$ cat src/rtl/csi_param_pkg.sv
// Lane count and word geometry shared by the CSI receive path.
package csi_param_pkg;
  localparam int N_DATA_LANES         = 4;
  localparam int HS_RX_WORD_BIT_WIDTH = 8;
  localparam int SKEW_DEPTH           = 4;
endpackage

$ cat src/rtl/csi_typedef_pkg.sv
// Bus types, adapter-layer FSM encoding and a strobe popcount helper.
package csi_typedef_pkg;
  import csi_param_pkg::*;

  typedef logic [N_DATA_LANES*HS_RX_WORD_BIT_WIDTH-1:0] t_data_lane_bus;
  typedef logic [N_DATA_LANES-1:0]                      t_data_lane_signal;

  typedef enum logic [1:0] {
    IDLE    = 2'd0,
    SYNC    = 2'd1,
    RECEIVE = 2'd2,
    DRAIN   = 2'd3
  } t_rx_al_state;

  function automatic logic [15:0] lane_count(input logic [N_DATA_LANES-1:0] mask);
    logic [15:0] cnt;
    cnt = '0;
    for (int i = 0; i < N_DATA_LANES; i++) cnt = cnt + 16'(mask[i]);
    return cnt;
  endfunction
endpackage

$ cat src/rtl/d_phy_lane_deskew_fifo.sv
// Per-lane circular deskew buffer; read data is the head entry, valid while not empty.
module d_phy_lane_deskew_fifo #(
  parameter int DEPTH = 4,
  parameter int WIDTH = 8
) (
  input  logic             hs_rx_word_clk,
  input  logic             rst,
  input  logic             flush,
  input  logic             wr,
  input  logic [WIDTH-1:0] wr_data,
  input  logic             rd,
  output logic [WIDTH-1:0] rd_data,
  output logic             empty,
  output logic             full
);
  localparam int PW = (DEPTH > 1) ? $clog2(DEPTH) : 1;
  localparam int CW = $clog2(DEPTH + 1);

  logic [WIDTH-1:0] mem [DEPTH];
  logic [PW-1:0]    wr_ptr, rd_ptr;
  logic [CW-1:0]    count;
  logic             do_wr, do_rd;

  function automatic logic [PW-1:0] next_ptr(input logic [PW-1:0] p);
    return (p == PW'(DEPTH - 1)) ? '0 : p + 1'b1;
  endfunction

  assign empty   = (count == '0);
  assign full    = (count == CW'(DEPTH));
  assign do_rd   = rd && !empty;
  // A write into a full buffer is only accepted when the head leaves in the same cycle.
  assign do_wr   = wr && (!full || do_rd);
  assign rd_data = mem[rd_ptr];

  always_ff @(posedge hs_rx_word_clk or posedge rst) begin
    if (rst) begin
      wr_ptr <= '0;
      rd_ptr <= '0;
      count  <= '0;
    end else if (flush) begin
      wr_ptr <= '0;
      rd_ptr <= '0;
      count  <= '0;
    end else begin
      if (do_wr) wr_ptr <= next_ptr(wr_ptr);
      if (do_rd) rd_ptr <= next_ptr(rd_ptr);
      case ({do_wr, do_rd})
        2'b10:   count <= count + 1'b1;
        2'b01:   count <= count - 1'b1;
        default: count <= count;
      endcase
    end
  end

  always_ff @(posedge hs_rx_word_clk) begin
    if (do_wr && !flush) mem[wr_ptr] <= wr_data;
  end
endmodule

$ cat src/rtl/d_phy_slave_adapter_layer.sv
// D-PHY receive adapter: deskews per-lane HS bytes and merges them into words for the CSI RX FIFO.
// state   | meaning
// IDLE    | no burst; waiting for the first lane sync
// SYNC    | lanes syncing one by one; bytes buffered, nothing popped
// RECEIVE | all lanes synced; full words popped while every buffer holds data
// DRAIN   | all lanes inactive; remaining tails popped as partial words
module d_phy_slave_adapter_layer
  import csi_param_pkg::*;
  import csi_typedef_pkg::*;
(
  input  logic                                         hs_rx_word_clk,
  input  logic                                         rst,
  input  logic [N_DATA_LANES-1:0]                      rx_active_hs,
  input  logic [N_DATA_LANES-1:0]                      rx_sync_hs,
  input  logic [N_DATA_LANES-1:0]                      rx_valid_hs,
  input  logic [N_DATA_LANES*HS_RX_WORD_BIT_WIDTH-1:0] rx_data_hs,
  input  logic [N_DATA_LANES:0]                        stop_state_lane,
  input  logic                                         fifo_full,
  output logic                                         push,
  output logic [N_DATA_LANES*HS_RX_WORD_BIT_WIDTH-1:0] push_data,
  output logic [N_DATA_LANES-1:0]                      push_strb,
  output logic                                         RxActiveHS,
  output logic                                         Stopstate,
  output logic                                         burst_done,
  output logic [15:0]                                  burst_bytes,
  output logic                                         err_skew,
  output logic                                         err_overflow
);
  localparam int N = N_DATA_LANES;
  localparam int W = HS_RX_WORD_BIT_WIDTH;

  t_rx_al_state      state, state_nxt;
  t_data_lane_signal synced, synced_nxt, pop_mask, lane_wr, lane_empty, lane_full;
  t_data_lane_bus    lane_rd_data, merged_data;
  logic              skew_hit, done_nxt, burst_start, acc_clr, pop_any, push_nxt;
  logic [15:0]       byte_acc;
  logic [16:0]       acc_sum;

  for (genvar g = 0; g < N; g++) begin : g_lane
    assign lane_wr[g] = ((state == SYNC) || (state == RECEIVE)) && synced[g] &&
                        rx_valid_hs[g] && !skew_hit;

    d_phy_lane_deskew_fifo #(.DEPTH(SKEW_DEPTH), .WIDTH(W)) u_deskew (
      .hs_rx_word_clk (hs_rx_word_clk),
      .rst            (rst),
      .flush          (skew_hit),
      .wr             (lane_wr[g]),
      .wr_data        (rx_data_hs[g*W +: W]),
      .rd             (pop_mask[g]),
      .rd_data        (lane_rd_data[g*W +: W]),
      .empty          (lane_empty[g]),
      .full           (lane_full[g])
    );
  end

  always_comb begin
    state_nxt   = state;
    synced_nxt  = synced;
    skew_hit    = 1'b0;
    done_nxt    = 1'b0;
    burst_start = 1'b0;
    pop_mask    = '0;
    case (state)
      IDLE: begin
        if (|rx_sync_hs) begin
          state_nxt   = SYNC;
          synced_nxt  = rx_sync_hs;
          burst_start = 1'b1;
        end
      end
      SYNC: begin
        if (|lane_full) begin
          skew_hit   = 1'b1;
          synced_nxt = '0;
          state_nxt  = IDLE;
        end else begin
          synced_nxt = synced | rx_sync_hs;
          if (&synced) state_nxt = RECEIVE;
        end
      end
      RECEIVE: begin
        if (|lane_full && |lane_empty) begin
          skew_hit   = 1'b1;
          synced_nxt = '0;
          state_nxt  = IDLE;
        end else begin
          if (!(|lane_empty)) pop_mask = '1;
          if (!(|rx_active_hs)) state_nxt = DRAIN;
        end
      end
      DRAIN: begin
        // A fresh sync here means the previous burst never drained cleanly.
        if (|rx_sync_hs) begin
          skew_hit   = 1'b1;
          synced_nxt = rx_sync_hs;
          state_nxt  = SYNC;
        end else if (&lane_empty) begin
          done_nxt   = 1'b1;
          synced_nxt = '0;
          state_nxt  = IDLE;
        end else begin
          pop_mask = ~lane_empty;
        end
      end
      default: state_nxt = IDLE;
    endcase
  end

  always_comb begin
    merged_data = '0;
    for (int i = 0; i < N; i++) begin
      if (pop_mask[i]) merged_data[i*W +: W] = lane_rd_data[i*W +: W];
    end
  end

  assign pop_any    = |pop_mask;
  assign push_nxt   = pop_any && !fifo_full;
  assign acc_clr    = burst_start || ((state == DRAIN) && skew_hit);
  assign acc_sum    = {1'b0, byte_acc} + {1'b0, lane_count(pop_mask)};
  assign RxActiveHS = (state != IDLE);

  always_ff @(posedge hs_rx_word_clk or posedge rst) begin
    if (rst) begin
      state        <= IDLE;
      synced       <= '0;
      push         <= 1'b0;
      push_data    <= '0;
      push_strb    <= '0;
      Stopstate    <= 1'b0;
      burst_done   <= 1'b0;
      burst_bytes  <= '0;
      byte_acc     <= '0;
      err_skew     <= 1'b0;
      err_overflow <= 1'b0;
    end else begin
      state      <= state_nxt;
      synced     <= synced_nxt;
      push       <= push_nxt;
      Stopstate  <= &stop_state_lane;
      burst_done <= done_nxt;
      if (push_nxt) begin
        push_data <= merged_data;
        push_strb <= pop_mask;
      end
      if (done_nxt) burst_bytes <= byte_acc;
      if (acc_clr) byte_acc <= '0;
      else if (push_nxt) byte_acc <= acc_sum[16] ? 16'hFFFF : acc_sum[15:0];
      if (burst_start) begin
        err_skew     <= 1'b0;
        err_overflow <= 1'b0;
      end else begin
        if (skew_hit) err_skew <= 1'b1;
        if (pop_any && fifo_full) err_overflow <= 1'b1;
      end
    end
  end
endmodule

$ cat config.mk
export PLATFORM = asap7
export DESIGN_NAME = d_phy_slave_adapter_layer
export DESIGN_NICKNAME = d
export VERILOG_FILES = /design/src/rtl/csi_param_pkg.sv /design/src/rtl/csi_typedef_pkg.sv /design/src/rtl/d_phy_lane_deskew_fifo.sv /design/src/rtl/d_phy_slave_adapter_layer.sv
export SDC_FILE = /design/constraint.sdc
export NUM_CORES = 1
export LEC_CHECK = 0
export CORE_MARGIN = 0.75
export CORE_UTILIZATION = 48
export CORNER = TC
export DETAILED_ROUTE_END_ITERATION = 10
export DONT_BUFFER_PORTS = 1
export PLACE_DENSITY = 0.65
export SLEW_MARGIN = 20
export SYNTH_ARGS = -nofsm -noshare
export SYNTH_HDL_FRONTEND = slang
export SYNTH_SLANG_ARGS = --single-unit
$ cat constraint.sdc
# times in ps, capacitances in fF
create_clock -name hs_rx_word_clk -period 690 [get_ports hs_rx_word_clk]
set_clock_uncertainty 20 [all_clocks]
set_input_delay 0 -clock hs_rx_word_clk [delete_from_list [all_inputs] [get_ports hs_rx_word_clk]]
set_output_delay 0 -clock hs_rx_word_clk [all_outputs]
set_load 1 [all_outputs]
==> results by stage, run 1 <==
Drt:
- The M2 routed wirelength after detailed routing is 1397 µm.
- Wire segments on M4 add up to 334 µm in the final route.
- For this run, design rule violations remaining after detail routing come to 0.
- After the first detailed-routing iteration, the DRC count stood at 307.
- The average vias per placed instance is 6.711.
- The detailed-route wire length per cell is 1.846 µm.
- The routed layout has 12460 vias.
- The detail route stage leaves a number of antenna-violating nets equal to 0.
- After detailed routing, the M3 layer carries 1624 µm of wire.
- The routed wire length is 3427 µm.
- For this run, the detailed router's first-pass iteration total came to 4.

Timing:
- The count of pins over their slew limit is 0.
- The maximum operating frequency is 1542 MHz.
- The final critical-path share of the clock period is 94.01%.
- Measured against its own limit, the worst slew margin works out to 30.73%.
- The count of final hold-check violations is 0.
- The slew of the pin with the lowest slew margin is 221.7 ps.
- Setup violations remaining at the end of the flow were counted as 0.
- The sum of negative setup slack is 0 ps.
- Setup repair after global routing left no endpoint under its margin.
- The minimum clock period is 648.7 ps.

Global routing:
- After global routing the overflow that remains totals 0.
- Global routing used 9.830% of the available tracks across all layers.
- The wire length of the first global-routing pass is 5395 µm.
- The via count of the first global-routing pass is 11050.
- Entering global routing, the biggest net connects 70 pins.

Setup path:
- The critical path data arrival time is 708 ps.
- The critical path startpoint category is a flip-flop.
- The critical path endpoint category is a flip-flop.
- For the worst setup path, the data required time is 750 ps.
- The peak fanout along the critical path is 10.
- The type of the worst setup path is flip-flop to flip-flop.

Synth:
- Among all flip-flop cells after synthesis, the most frequent one is DFFHQNx1_ASAP7_75t_R.
- DFFASRHQNx1_ASAP7_75t_R takes more of the synthesized area than any other cell.
- The share of the synthesized area in the top cell type is 23.83%.
- For this run, asynchronously set or reset flops after synthesis account for 45.53%.
- The synthesized design contains 235 register bits.
- Counting every instance in the synthesized netlist gives 1236.
- The average instance in the mapped netlist occupies 0.1377 µm².
- After synthesis, the netlist uses 38 different library cells.
- The count of warnings emitted by yosys is 1.
- By area the synthesized netlist is led by DFFASRHQNx1_ASAP7_75t_R (24%), DFFHQNx1_ASAP7_75t_R (22%), NAND2x1_ASAP7_75t_R (11%).
- The part of the Yosys area used for sequential elements is 45.76%.
- The combined area of all synthesized cells is 170.2 µm².

Clock tree:
- The number of buffers created by CTS is 29.
- The number of H-tree branching levels is 1.
- Clock-pin slew was measured on the worst setup and hold paths at 16 ps.
- The cell sitting at the root of the clock tree is a BUFx4_ASAP7_75t_R.
- The clock insertion delay at the later pin of the skew report is 102 ps.
- TritonCTS built the clock tree.
- The number of sinks driven by the clock tree is 235.
- The maximum buffer depth of the clock tree is 3.

Placed design:
- The half-perimeter wire length after placement is 2051 µm.
- The placed instances occupy a cell area of 171.2 µm².
- In this run the tool buffered the top-level ports with 0 buffer cells.
- The congestion estimate from routability-driven global placement came to 0.5432.

Floorplan:
- The total I/O pin count is 110.
- The chip height is 20.33 µm.
- The core footprint is 350.1 µm².
- The total die area is 413.4 µm².
- In this run the horizontal extent of the chip is 20.33 µm.
- The initial core utilization is 48.62%.
- Row generation in the floorplan step produced 69 rows.

Power and ir drop:
- For this design the static power due to leakage is 166.5 nW.
- Across the VDD grid, the largest voltage drop is 2152 µV.
- For this design the ratio of total power to cell area is 8689 mW/mm².

Final layout:
- In the final design database the tool counted 1751 nets.
- Of the cells placed in the final design, the portion with a size suffix greater than 1 is 46.22%.
- The layout overhead on the synthesized area is 21.61%.
- The repair_antennas step left the layout with diodes totalling 0.
- The final instance area is 207.0 µm².

Job:
- The number of max-cap violations is 0.

Outcome:
- The run finished with clean final reports.

Hold path:
- The type of the worst min-delay path is input pin to flip-flop.
==> where the power goes <==
group | switching [mW] | leakage (nW) | internal, mW | total, mW
Sequential | 0.116 | 44.8 | 0.603 | 0.720
Clock | 0.141 | 8.94 | 0.182 | 0.323
Combinational | 0.317 | 113 | 0.438 | 0.756
==> through the flow <==
step                worst slack [ps]  instances  hold WS (ps)  util (%)  power (mW)
global placement               55.13       1409        -13.85     48.91       1.354
CTS                            45.13       1755        -115.8     57.03       1.770
finish                         41.33       1856         5.443     59.13       1.799
global route                   24.77       1856      -0.03764     59.13       1.869
detailed placement             45.50       1409        -14.11     48.91       1.359
floorplan                      71.05       1342        -15.72         -       1.327
==> logic make-up after synthesis <==
kind of cell | after synthesis | share of synthesized area (%)
xor+xnor | 29 | 2.732
simple gates | 381 | 20.09
fa+ha+maj | 4 | 0.4368
buf+inv | 245 | 9.259
other cells | 1 | 0.02570
compound gates | 341 | 21.70
flops | 235 | 45.76
==> layout make-up <==
type	count	area, µm²
Fill cell	1850	143.1
Sequential cell	235	77.89
Multi-Input combinational cell	755	76.53
Timing Repair Buffer	405	29.68
Inverter	163	7.159
Clock buffer	53	7.042
Tie cell	107	4.680
Tap cell	138	4.024
==> critical path, stage by stage (launching register included) <==
cell and delay [ps]:
DFFASRHQNx1_ASAP7_75t_R 78, AO33x2_ASAP7_75t_R 54, OR5x1_ASAP7_75t_R 88, NAND2x1_ASAP7_75t_R 45, FAx1_ASAP7_75t_R 67, FAx1_ASAP7_75t_R 32, INVx1_ASAP7_75t_R 25, FAx1_ASAP7_75t_R 32
INVx1_ASAP7_75t_R 19, OR5x1_ASAP7_75t_R 64, OR4x1_ASAP7_75t_R 45, XNOR2x2_ASAP7_75t_R 28, NAND2x1_ASAP7_75t_R 10, AO21x1_ASAP7_75t_R 20
==> metal layers <==
layer	up-vias	part of all wire, %	GRT usage [%]
M1	4921	-	-
M2	6830	41	24.55
M3	606	47	19.35
M4	98	9.7	2.603
M5	0	2.1	1.635
M6	0	0	0
M7	-	0	0
==> synthesized netlist by cell type (10+ instances only) <==
cell type / number
DFFASRHQNx1_ASAP7_75t_R: 107
OA211x2_ASAP7_75t_R: 110
OA21x2_ASAP7_75t_R: 153
INVx1_ASAP7_75t_R: 163
OR3x1_ASAP7_75t_R: 44
OR4x1_ASAP7_75t_R: 34
AO21x1_ASAP7_75t_R: 49
AND2x2_ASAP7_75t_R: 27
NAND2x1_ASAP7_75t_R: 222
NOR2x1_ASAP7_75t_R: 10
BUFx3_ASAP7_75t_R: 17
AND3x1_ASAP7_75t_R: 24
DFFHQNx1_ASAP7_75t_R: 128
BUFx2_ASAP7_75t_R: 46
XNOR2x2_ASAP7_75t_R: 21
==> flip-flops by register name, summed over array words and instances, names as in the netlist <==
| name | cells |
|---|---|
| Stopstate | 1 |
| push | 1 |
| g_lane.u_deskew.rd_ptr | 8 |
| g_lane.u_deskew.wr_ptr | 8 |
| push_strb | 4 |
| err_skew | 1 |
| g_lane.u_deskew.mem | 128 |
| burst_bytes | 16 |
| err_overflow | 1 |
| g_lane.u_deskew.count | 12 |
| push_data | 32 |
| state | 2 |
| byte_acc | 16 |
| synced | 4 |
| burst_done | 1 |
==> cells in the final DEF, fill, tap and decap left out, types with 3 or more instances in the layout <==
cell / instances
BUFx3_ASAP7_75t_R: 11
NOR2x1_ASAP7_75t_R: 10
INVx1_ASAP7_75t_R: 162
TIEHIx1_ASAP7_75t_R: 107
AO21x1_ASAP7_75t_R: 49
OA21x2_ASAP7_75t_R: 153
OR2x2_ASAP7_75t_R: 9
XOR2x2_ASAP7_75t_R: 8
OAI22x1_ASAP7_75t_R: 7
DFFASRHQNx1_ASAP7_75t_R: 107
FAx1_ASAP7_75t_R: 3
BUFx2_ASAP7_75t_R: 409
DFFHQNx1_ASAP7_75t_R: 128
BUFx8_ASAP7_75t_R: 26
OR5x1_ASAP7_75t_R: 5
BUFx4f_ASAP7_75t_R: 5
AND2x2_ASAP7_75t_R: 27
OAI21x1_ASAP7_75t_R: 8
XNOR2x2_ASAP7_75t_R: 21
AOI21x1_ASAP7_75t_R: 5
BUFx4_ASAP7_75t_R: 6
OA211x2_ASAP7_75t_R: 110
OR3x1_ASAP7_75t_R: 44
AND3x1_ASAP7_75t_R: 24
NAND2x1_ASAP7_75t_R: 222
OR4x1_ASAP7_75t_R: 34
==> what timing repair did <==
item	CTS	global route
gates resized for setup	0	0
endpoints found under the hold margin	322	109
setup buffers	0	0
hold buffers	293	101
setup endpoints to repair	0	0
==> final timing paths <==
kind | start | to | slack, ps | cells past startpoint
hold reg to reg | err_skew | err_skew | 39 | 1
setup / recovery | g_lane[3].u_deskew.count[0] | byte_acc[14] | 41 | 13
hold / removal | rx_active_hs[0] | state[0] | 5 | 9
setup reg to reg | g_lane[3].u_deskew.count[0] | byte_acc[14] | 41 | 13
min in group asynchronous | rst | push_data[19] | 10 | 8
max in group asynchronous | rst | g_lane[1].u_deskew.wr_ptr[0] | 578 | 7
Note: power is estimated with default switching activity, not from simulation.
==> inputs of run 2 (changes only) <==
==> constraint.sdc (replaced) <==
# times in ps, capacitances in fF
create_clock -name hs_rx_word_clk -period 703 [get_ports hs_rx_word_clk]
set_clock_uncertainty 20 [all_clocks]
set_input_delay 175.75 -clock hs_rx_word_clk [delete_from_list [all_inputs] [get_ports hs_rx_word_clk]]
set_output_delay 175.75 -clock hs_rx_word_clk [all_outputs]
set_load 1 [all_outputs]
==> results by stage, run 2 (synthesized netlist as in run 1, its figures left out) <==
Outcome:
- Result of the run: complete, no violations (unchanged).

Setup path:
- The peak fanout along the critical path was 6 (was 10).
- The master of the slowest instance on the critical path is DFFASRHQNx1_ASAP7_75t_R (was OR5x1_ASAP7_75t_R).
- The most numerous cell on the critical path is FAx1_ASAP7_75t_R (unchanged).
- The required time reported for the critical path endpoint is 761 ps (was 750 ps).
- The type of the worst setup path is flip-flop to flip-flop (unchanged).
- The critical path endpoint category is a flip-flop (unchanged).
- The critical path startpoint category is a flip-flop (unchanged).
- The buffers plus inverters on the worst setup path is 2 (unchanged).
- The cell type group with the largest total delay on the critical path is simple AND/OR/NAND/NOR gates (unchanged).
- The critical path data arrival time is 685 ps (was 708 ps).
- The maximum single-stage delay on the critical path is 77 ps (was 88 ps).
- Cells along the critical path: AO33x2 > OR5x1 > NAND2x1 > FAx1 > FAx1 > INVx1 > FAx1 > INVx1 > OR5x1 > OR4x1 > XNOR2x2 > NAND2x1 > AO21x1 (unchanged).

Global routing:
- The total grt overflow is 0 (unchanged).
- The wire length of the first global-routing pass is 4878 µm (was 5395 µm).
- The via count of the first global-routing pass was 9464 (was 11050).
- The maximum number of pins on one net before global-route repair is 69 (was 70).
- The combined global-route utilization of all metal layers is 8.980% (was 9.830%).

Final layout:
- Leading registers by flop count: g_lane.u_deskew.mem x128, push_data x32 (unchanged).
- The final core area utilization is 51.20% (was 59.13%).
- The most common cell after layout, fill and taps aside is NAND2x1_ASAP7_75t_R (was BUFx2_ASAP7_75t_R).
- Leading cell types in the layout, fill and taps excluded: NAND2x1_ASAP7_75t_R (222), INVx1_ASAP7_75t_R (162), OA21x2_ASAP7_75t_R (153), DFFHQNx1_ASAP7_75t_R (128), OA211x2_ASAP7_75t_R (110) (was BUFx2_ASAP7_75t_R (409), NAND2x1_ASAP7_75t_R (222), INVx1_ASAP7_75t_R (162), OA21x2_ASAP7_75t_R (153), DFFHQNx1_ASAP7_75t_R (128)).
- The final net count is 1362 (was 1751).
- The layout overhead on the synthesized area came to 5.311% (was 21.61%).
- The antenna diode count is 0 (unchanged).
- The number of inserted filler cells in the final layout was 1831 (was 1850).
- The share of final-layout standard cells stronger than drive strength 1 is 30.42% (was 46.22%).
- The flip-flop count of the largest register after layout is 128 (unchanged).
- The register containing the most flip-flops in the final layout is g_lane.u_deskew.mem (unchanged).

Placed design:
- The weighted congestion at the end of routability-driven global placement came to 0.5406 (was 0.5432).
- The half-perimeter wire length after placement is 2034 µm (was 2051 µm).
- The count of buffers from port buffering came to 0 (unchanged).

Drt:
- The residual DRC count is 0 (unchanged).
- The routed wire length is 3103 µm (was 3427 µm).
- The first-pass iteration count of the detailed router is 4 (unchanged).
- The total via count in the routed design is 10730 (was 12460).
- The average vias per placed instance came to 7.321 (was 6.711).
- The detailed-route wire length per cell is 2.117 µm (was 1.846 µm).
- The post-route antenna net violation count is 0 (unchanged).
- The first-iteration detailed-routing DRC count is 204 (was 307).

Timing:
- Unrepaired setup endpoints after global routing: false (unchanged).
- The maximum operating frequency is 1596 MHz (was 1542 MHz).
- The count of pins over their slew limit came to 0 (unchanged).
- The worst slew margin relative to its limit is 39.09% (was 30.73%).
- The number of endpoints failing setup at the final stage came to 0 (unchanged).
- The slew of the pin with the lowest slew margin is 194.9 ps (was 221.7 ps).
- The sum of negative setup slack came to 0 ps (unchanged).
- The minimum clock period is 626.6 ps (was 648.7 ps).
- The final critical-path share of the clock period is 89.13% (was 94.01%).
- The count of final hold-check violations is 0 (unchanged).

Clock tree:
- The hold buffer count at CTS is 0 (was 293).
- The number of buffers created by CTS came to 29 (unchanged).
- The post-cts gate resize count is 0 (unchanged).
- The clock insertion delay at the later pin of the skew report was 100 ps (was 102 ps).
- The buffers inserted during post-CTS setup optimization is 0 (unchanged).
- The number of H-tree branching levels is 1 (unchanged).
- The clock-pin slew of the registers on the worst-case setup and hold paths is 16 ps (about the same).
- The root buffer selected by CTS is BUFx4_ASAP7_75t_R (unchanged).
- The maximum buffer depth of the clock tree is 3 (unchanged).
- The clock tree from TritonCTS is built (unchanged).
- The number of sinks driven by the clock tree is 235 (unchanged).

Floorplan:
- The total I/O pin count is 110 (unchanged).
- The chip height is 20.33 µm (unchanged).
- The total die area is 413.4 µm² (unchanged).
- The core footprint came to 350.1 µm² (unchanged).
- The standard-cell row count was 69 (unchanged).
- The horizontal extent of the die is 20.33 µm (unchanged).
- The initial core utilization is 48.62% (unchanged).

Job:
- The number of max-cap violations was 0 (unchanged).

Power and ir drop:
- The worst vdd rail ir drop is 2105 µV (was 2152 µV).
- The reported leakage power is 139.4 nW (was 166.5 nW).
- The power density over the cells was 9159 mW/mm² (was 8689 mW/mm²).

Hold path:
- The type of the worst min-delay path is flip-flop to flip-flop (was input pin to flip-flop).
-- run 2: changes by cell type in the layout (fill, tap and decap cells not counted), moves of 2 or more --
cell and delta:
BUFx2_ASAP7_75t_R -393, BUFx16f_ASAP7_75t_R +2, BUFx3_ASAP7_75t_R +2, BUFx4_ASAP7_75t_R -2
BUFx4f_ASAP7_75t_R -2
-- run 2: per-stage QoR --
step                cell area, µm²  hold slack (ps)  setup slack (ps)  std cells  total power [mW]
floorplan                    175.0            36.31            0.3745       1342             1.303
global placement             171.6            38.71             30.06       1412             1.328
detailed placement           171.6            40.91             22.30       1412             1.332
CTS                          178.6            40.60             73.99       1464             1.647
global route                 179.3            38.65             55.49       1466             1.705
finish                       179.3            40.53             76.39       1466             1.642
-- run 2: layer usage --
metal	wire, µm	track usage [%]	vias to the layer above
M5	98	1.832	0
M1	-	-	4142
M7	0	0	-
M6	0	0	0
M2	1275	22.64	5953
M3	1374	16.66	536
M4	355	3.162	102
-- run 2: area by class of cell --
type,count,area [µm²],share of cell area [%]
tie,107,4.680,2.611
tap,138,4.024,2.245
clock buffer,52,7.057,3.937
sequential,235,77.89,43.45
multi-input combinational,755,76.53,42.69
timing repair buffer,16,1.925,1.074
inverter,163,7.159,3.993
-- run 2: path summary, 6_finish.rpt --
kind | cells past startpoint | from | to | slack, ps
worst min register to register | 1 | err_skew | err_skew | 41
worst max register to register | 13 | g_lane[3].u_deskew.count[2] | byte_acc[14] | 76
worst max-delay path | 13 | g_lane[3].u_deskew.count[2] | byte_acc[14] | 76
min in group asynchronous | 1 | rst | push_data[25] | 47
max in group asynchronous | 3 | rst | push_data[4] | 502
worst min-delay path | 1 | err_skew | err_skew | 41
-- run 2: power by group --
part	switching, mW	total (mW)	leakage, nW	internal [mW]
combinational	0.275	0.620	85.5	0.345
sequential	0.112	0.704	44.8	0.592
clock	0.137	0.318	9.04	0.181
==> inputs of run 3 (changes only) <==
--- a/config.mk
+++ b/config.mk
@@ -10,7 +10,7 @@
 export CORNER = TC
 export DETAILED_ROUTE_END_ITERATION = 10
 export DONT_BUFFER_PORTS = 1
-export PLACE_DENSITY = 0.65
+export PLACE_DENSITY = 0.68
 export SLEW_MARGIN = 20
 export SYNTH_ARGS = -nofsm -noshare
 export SYNTH_HDL_FRONTEND = slang
==> constraint.sdc (replaced) <==
# times in ps, capacitances in fF
create_clock -name hs_rx_word_clk -period 500 [get_ports hs_rx_word_clk]
set_clock_uncertainty 20 [all_clocks]
set_input_delay 125 -clock hs_rx_word_clk [delete_from_list [all_inputs] [get_ports hs_rx_word_clk]]
set_output_delay 125 -clock hs_rx_word_clk [all_outputs]
set_load 1 [all_outputs]
==> results by stage, run 3 (synthesized netlist as in run 1, its figures left out) <==
Timing:
- The minimum clock period is 550.8 ps (was 626.6 ps).
- The slew of the pin with the lowest slew margin was 197.9 ps (was 194.9 ps).
- Unrepaired setup endpoints after global routing: true (was false).
- The sum of negative setup slack is -492.1 ps (was 0 ps).
- The maximum operating frequency is 1815 MHz (was 1596 MHz).
- The final worst slack came to -50.84 ps (was 76.39 ps).
- The count of final hold-check violations is 0 (unchanged).
- The worst slew margin relative to its limit is 38.15% (was 39.09%).
- The count of pins over their slew limit was 0 (unchanged).
- The final critical-path share of the clock period is 110.2% (was 89.13%).
- The number of endpoints failing setup at the final stage was 16 (was 0).

Clock tree:
- The maximum buffer depth of the clock tree is 3 (unchanged).
- The number of sinks driven by the clock tree was 235 (unchanged).
- The number of H-tree branching levels was 1 (unchanged).
- The clock-pin slew of the registers on the worst-case setup and hold paths was 16 ps (about the same).
- The number of buffers created by CTS is 29 (unchanged).
- The clock tree from TritonCTS is built (unchanged).
- The root buffer selected by CTS is BUFx4_ASAP7_75t_R (unchanged).
- The clock insertion delay at the later pin of the skew report is 101 ps (was 100 ps).

Setup path:
- The cell type group with the largest total delay on the critical path is simple AND/OR/NAND/NOR gates (unchanged).
- The slack of the worst reg-to-reg path is -51 ps (was 76 ps).
- The type of the worst setup path is flip-flop to flip-flop (unchanged).
- The maximum single-stage delay on the critical path is 60 ps (was 77 ps).
- Cells along the critical path: AO33x2 > OR5x1 > BUFx6f > OAI21x1 > FAx1 > BUFx3 > FAx1 > INVx1 > FAx1 > INVx1 > OR5x1 > OR4x1 > XNOR2x2 > NAND2x1 > AO21x1 (was AO33x2 > OR5x1 > NAND2x1 > FAx1 > FAx1 > INVx1 > FAx1 > INVx1 > OR5x1 > OR4x1 > XNOR2x2 > NAND2x1 > AO21x1).
- The end of the worst register-to-register path is byte_acc[14] (unchanged).
- The required time reported for the critical path endpoint is 558 ps (was 761 ps).
- The master of the slowest instance on the critical path is DFFASRHQNx1_ASAP7_75t_R (unchanged).
- The startpoint of the worst-slack reg-to-reg timing path is g_lane[3].u_deskew.count[1] (was g_lane[3].u_deskew.count[2]).
- The buffers plus inverters on the worst setup path is 4 (was 2).
- The critical path endpoint category was a flip-flop (unchanged).
- The peak fanout along the critical path is 3 (was 6).
- The cell count of the worst reg-to-reg path is 15 (was 13).
- The most numerous cell on the critical path is FAx1_ASAP7_75t_R (unchanged).
- The critical path data arrival time is 609 ps (was 685 ps).
- The critical path startpoint category is a flip-flop (unchanged).

Floorplan:
- The total die area was 413.4 µm² (unchanged).
- The initial core utilization is 48.62% (unchanged).
- The horizontal extent of the die is 20.33 µm (unchanged).
- The chip height is 20.33 µm (unchanged).
- The total I/O pin count came to 110 (unchanged).
- The standard-cell row count was 69 (unchanged).
- The core footprint is 350.1 µm² (unchanged).

Global routing:
- The total grt overflow is 0 (unchanged).
- The wire length of the first global-routing pass is 4848 µm (was 4878 µm).
- The via count of the first global-routing pass came to 9525 (was 9464).
- The maximum number of pins on one net before global-route repair came to 59 (was 69).
- The combined global-route utilization of all metal layers is 8.897% (was 8.980%).

Drt:
- The average vias per placed instance came to 7.124 (was 7.321).
- The routed wire length is 3059 µm (was 3103 µm).
- The total via count in the routed design is 10890 (was 10730).
- The residual DRC count is 0 (unchanged).
- The detailed-route wire length per cell is 2.001 µm (was 2.117 µm).
- The first-pass iteration count of the detailed router is 4 (unchanged).
- The post-route antenna net violation count came to 0 (unchanged).
- The first-iteration detailed-routing DRC count is 215 (was 204).

Power and ir drop:
- The power density over the cells came to 12820 mW/mm² (was 9159 mW/mm²).
- The worst vdd rail ir drop is 2966 µV (was 2105 µV).
- The reported leakage power is 150.4 nW (was 139.4 nW).

Hold path:
- The type of the worst min-delay path is input pin to flip-flop (was flip-flop to flip-flop).
- The number of cells on the worst hold path is 2 (was 1).
- The origin of the worst min-delay path is rx_sync_hs[3] (was err_skew).
- The sink of the worst hold path is synced[3] (was err_skew).

Placed design:
- The number of placed cells counting well taps was 1465 (was 1412).
- The count of buffers from port buffering was 0 (unchanged).
- The half-perimeter wire length after placement came to 2038 µm (was 2034 µm).
- The weighted congestion at the end of routability-driven global placement is 0.5744 (was 0.5406).

Final layout:
- The register containing the most flip-flops in the final layout is g_lane.u_deskew.mem (unchanged).
- The layout overhead on the synthesized area was 8.394% (was 5.311%).
- The antenna diode count is 0 (unchanged).
- The most common cell after layout, fill and taps aside was NAND2x1_ASAP7_75t_R (unchanged).
- The share of final-layout standard cells stronger than drive strength 1 is 33.64% (was 30.42%).
- Leading registers by flop count: g_lane.u_deskew.mem x128, push_data x32 (unchanged).
- The final net count is 1425 (was 1362).
- Leading cell types in the layout, fill and taps excluded: NAND2x1_ASAP7_75t_R (221), INVx1_ASAP7_75t_R (163), OA21x2_ASAP7_75t_R (153), DFFHQNx1_ASAP7_75t_R (128), OA211x2_ASAP7_75t_R (110) (was NAND2x1_ASAP7_75t_R (222), INVx1_ASAP7_75t_R (162), OA21x2_ASAP7_75t_R (153), DFFHQNx1_ASAP7_75t_R (128), OA211x2_ASAP7_75t_R (110)).
- The flip-flop count of the largest register after layout is 128 (unchanged).
- The number of inserted filler cells in the final layout is 1791 (was 1831).
- The number of non-filler instances in the completed layout is 1529 (was 1466).

Outcome:
- The checks that failed: setup timing.
- Result of the run: finished with violations (was complete, no violations).

Job:
- The number of max-cap violations is 0 (unchanged).
[run 3: how the worst max path moves through the flow]
stage                                start  slack, ps      endpoint  depth (start not counted)
2_1_floorplan                rx_sync_hs[2]       -138  byte_acc[15]                         14
3_3_place_gp                 rx_sync_hs[2]        -80  byte_acc[14]                         14
3_5_place_dp                 rx_sync_hs[2]        -78  byte_acc[14]                         14
4_1_cts        g_lane[0].u_deskew.count[1]        -48  byte_acc[14]                         15
5_1_grt        g_lane[3].u_deskew.count[1]        -67  byte_acc[14]                         15
6_report       g_lane[3].u_deskew.count[1]        -51  byte_acc[14]                         15
[run 3: layer usage]
layer | vias to the layer above | GRT usage, % | wire length (µm)
M5 | 0 | 1.921 | 108
M3 | 532 | 16.88 | 1387
M2 | 6002 | 22.45 | 1283
M4 | 91 | 2.509 | 280
M1 | 4268 | - | -
M7 | - | 0 | 0
M6 | 0 | 0 | 0
[run 3: final cells by class]
type	count	area [µm²]	share of cell area, %
Sequential cell	235	77.89	42.21
Multi-Input combinational cell	755	76.73	41.59
Inverter	163	7.159	3.880
Timing Repair Buffer	79	7.100	3.848
Clock buffer	50	6.809	3.690
Tie cell	107	4.680	2.537
Tap cell	138	4.024	2.181
Clock inverter	2	0.1166	0.06322
[run 3: per-stage QoR]
| stage | power [mW] | util, % | cell area [µm²] | hold slack (ps) | setup WS (ps) |
|---|---|---|---|---|---|
| floorplan | 1.832 | - | 175.2 | 36.31 | -138.2 |
| global placement | 1.929 | 50.38 | 176.4 | 40.05 | -79.59 |
| detailed placement | 1.935 | 50.38 | 176.4 | 39.56 | -78.19 |
| CTS | 2.372 | 52.57 | 184.0 | 1.613 | -47.77 |
| global route | 2.455 | 52.70 | 184.5 | 0.7970 | -66.91 |
| finish | 2.366 | 52.70 | 184.5 | 7.537 | -50.84 |
[run 3: power by group]
part | switching [mW] | total (mW) | internal [mW]
combinational | 0.414 | 0.945 | 0.531
clock | 0.193 | 0.438 | 0.245
sequential | 0.148 | 0.983 | 0.835
[run 3: worst register-to-register path: stages (launching register included)]
cell and delay (ps):
DFFASRHQNx1_ASAP7_75t_R 60, AO33x2_ASAP7_75t_R 48, OR5x1_ASAP7_75t_R 60, BUFx6f_ASAP7_75t_R 26
OAI21x1_ASAP7_75t_R 12, FAx1_ASAP7_75t_R 45, BUFx3_ASAP7_75t_R 25, FAx1_ASAP7_75t_R 21
INVx1_ASAP7_75t_R 22, FAx1_ASAP7_75t_R 30, INVx1_ASAP7_75t_R 18, OR5x1_ASAP7_75t_R 44
OR4x1_ASAP7_75t_R 42, XNOR2x2_ASAP7_75t_R 29, NAND2x1_ASAP7_75t_R 10, AO21x1_ASAP7_75t_R 19
[run 3: what timing repair did]
item                       4_1_cts  5_1_grt
gates resized for setup          2        0
hold buffers                     0        3
setup endpoints to repair       16       16
pin swaps                        9        4
setup buffers                    6        3
hold endpoints to repair         0        3
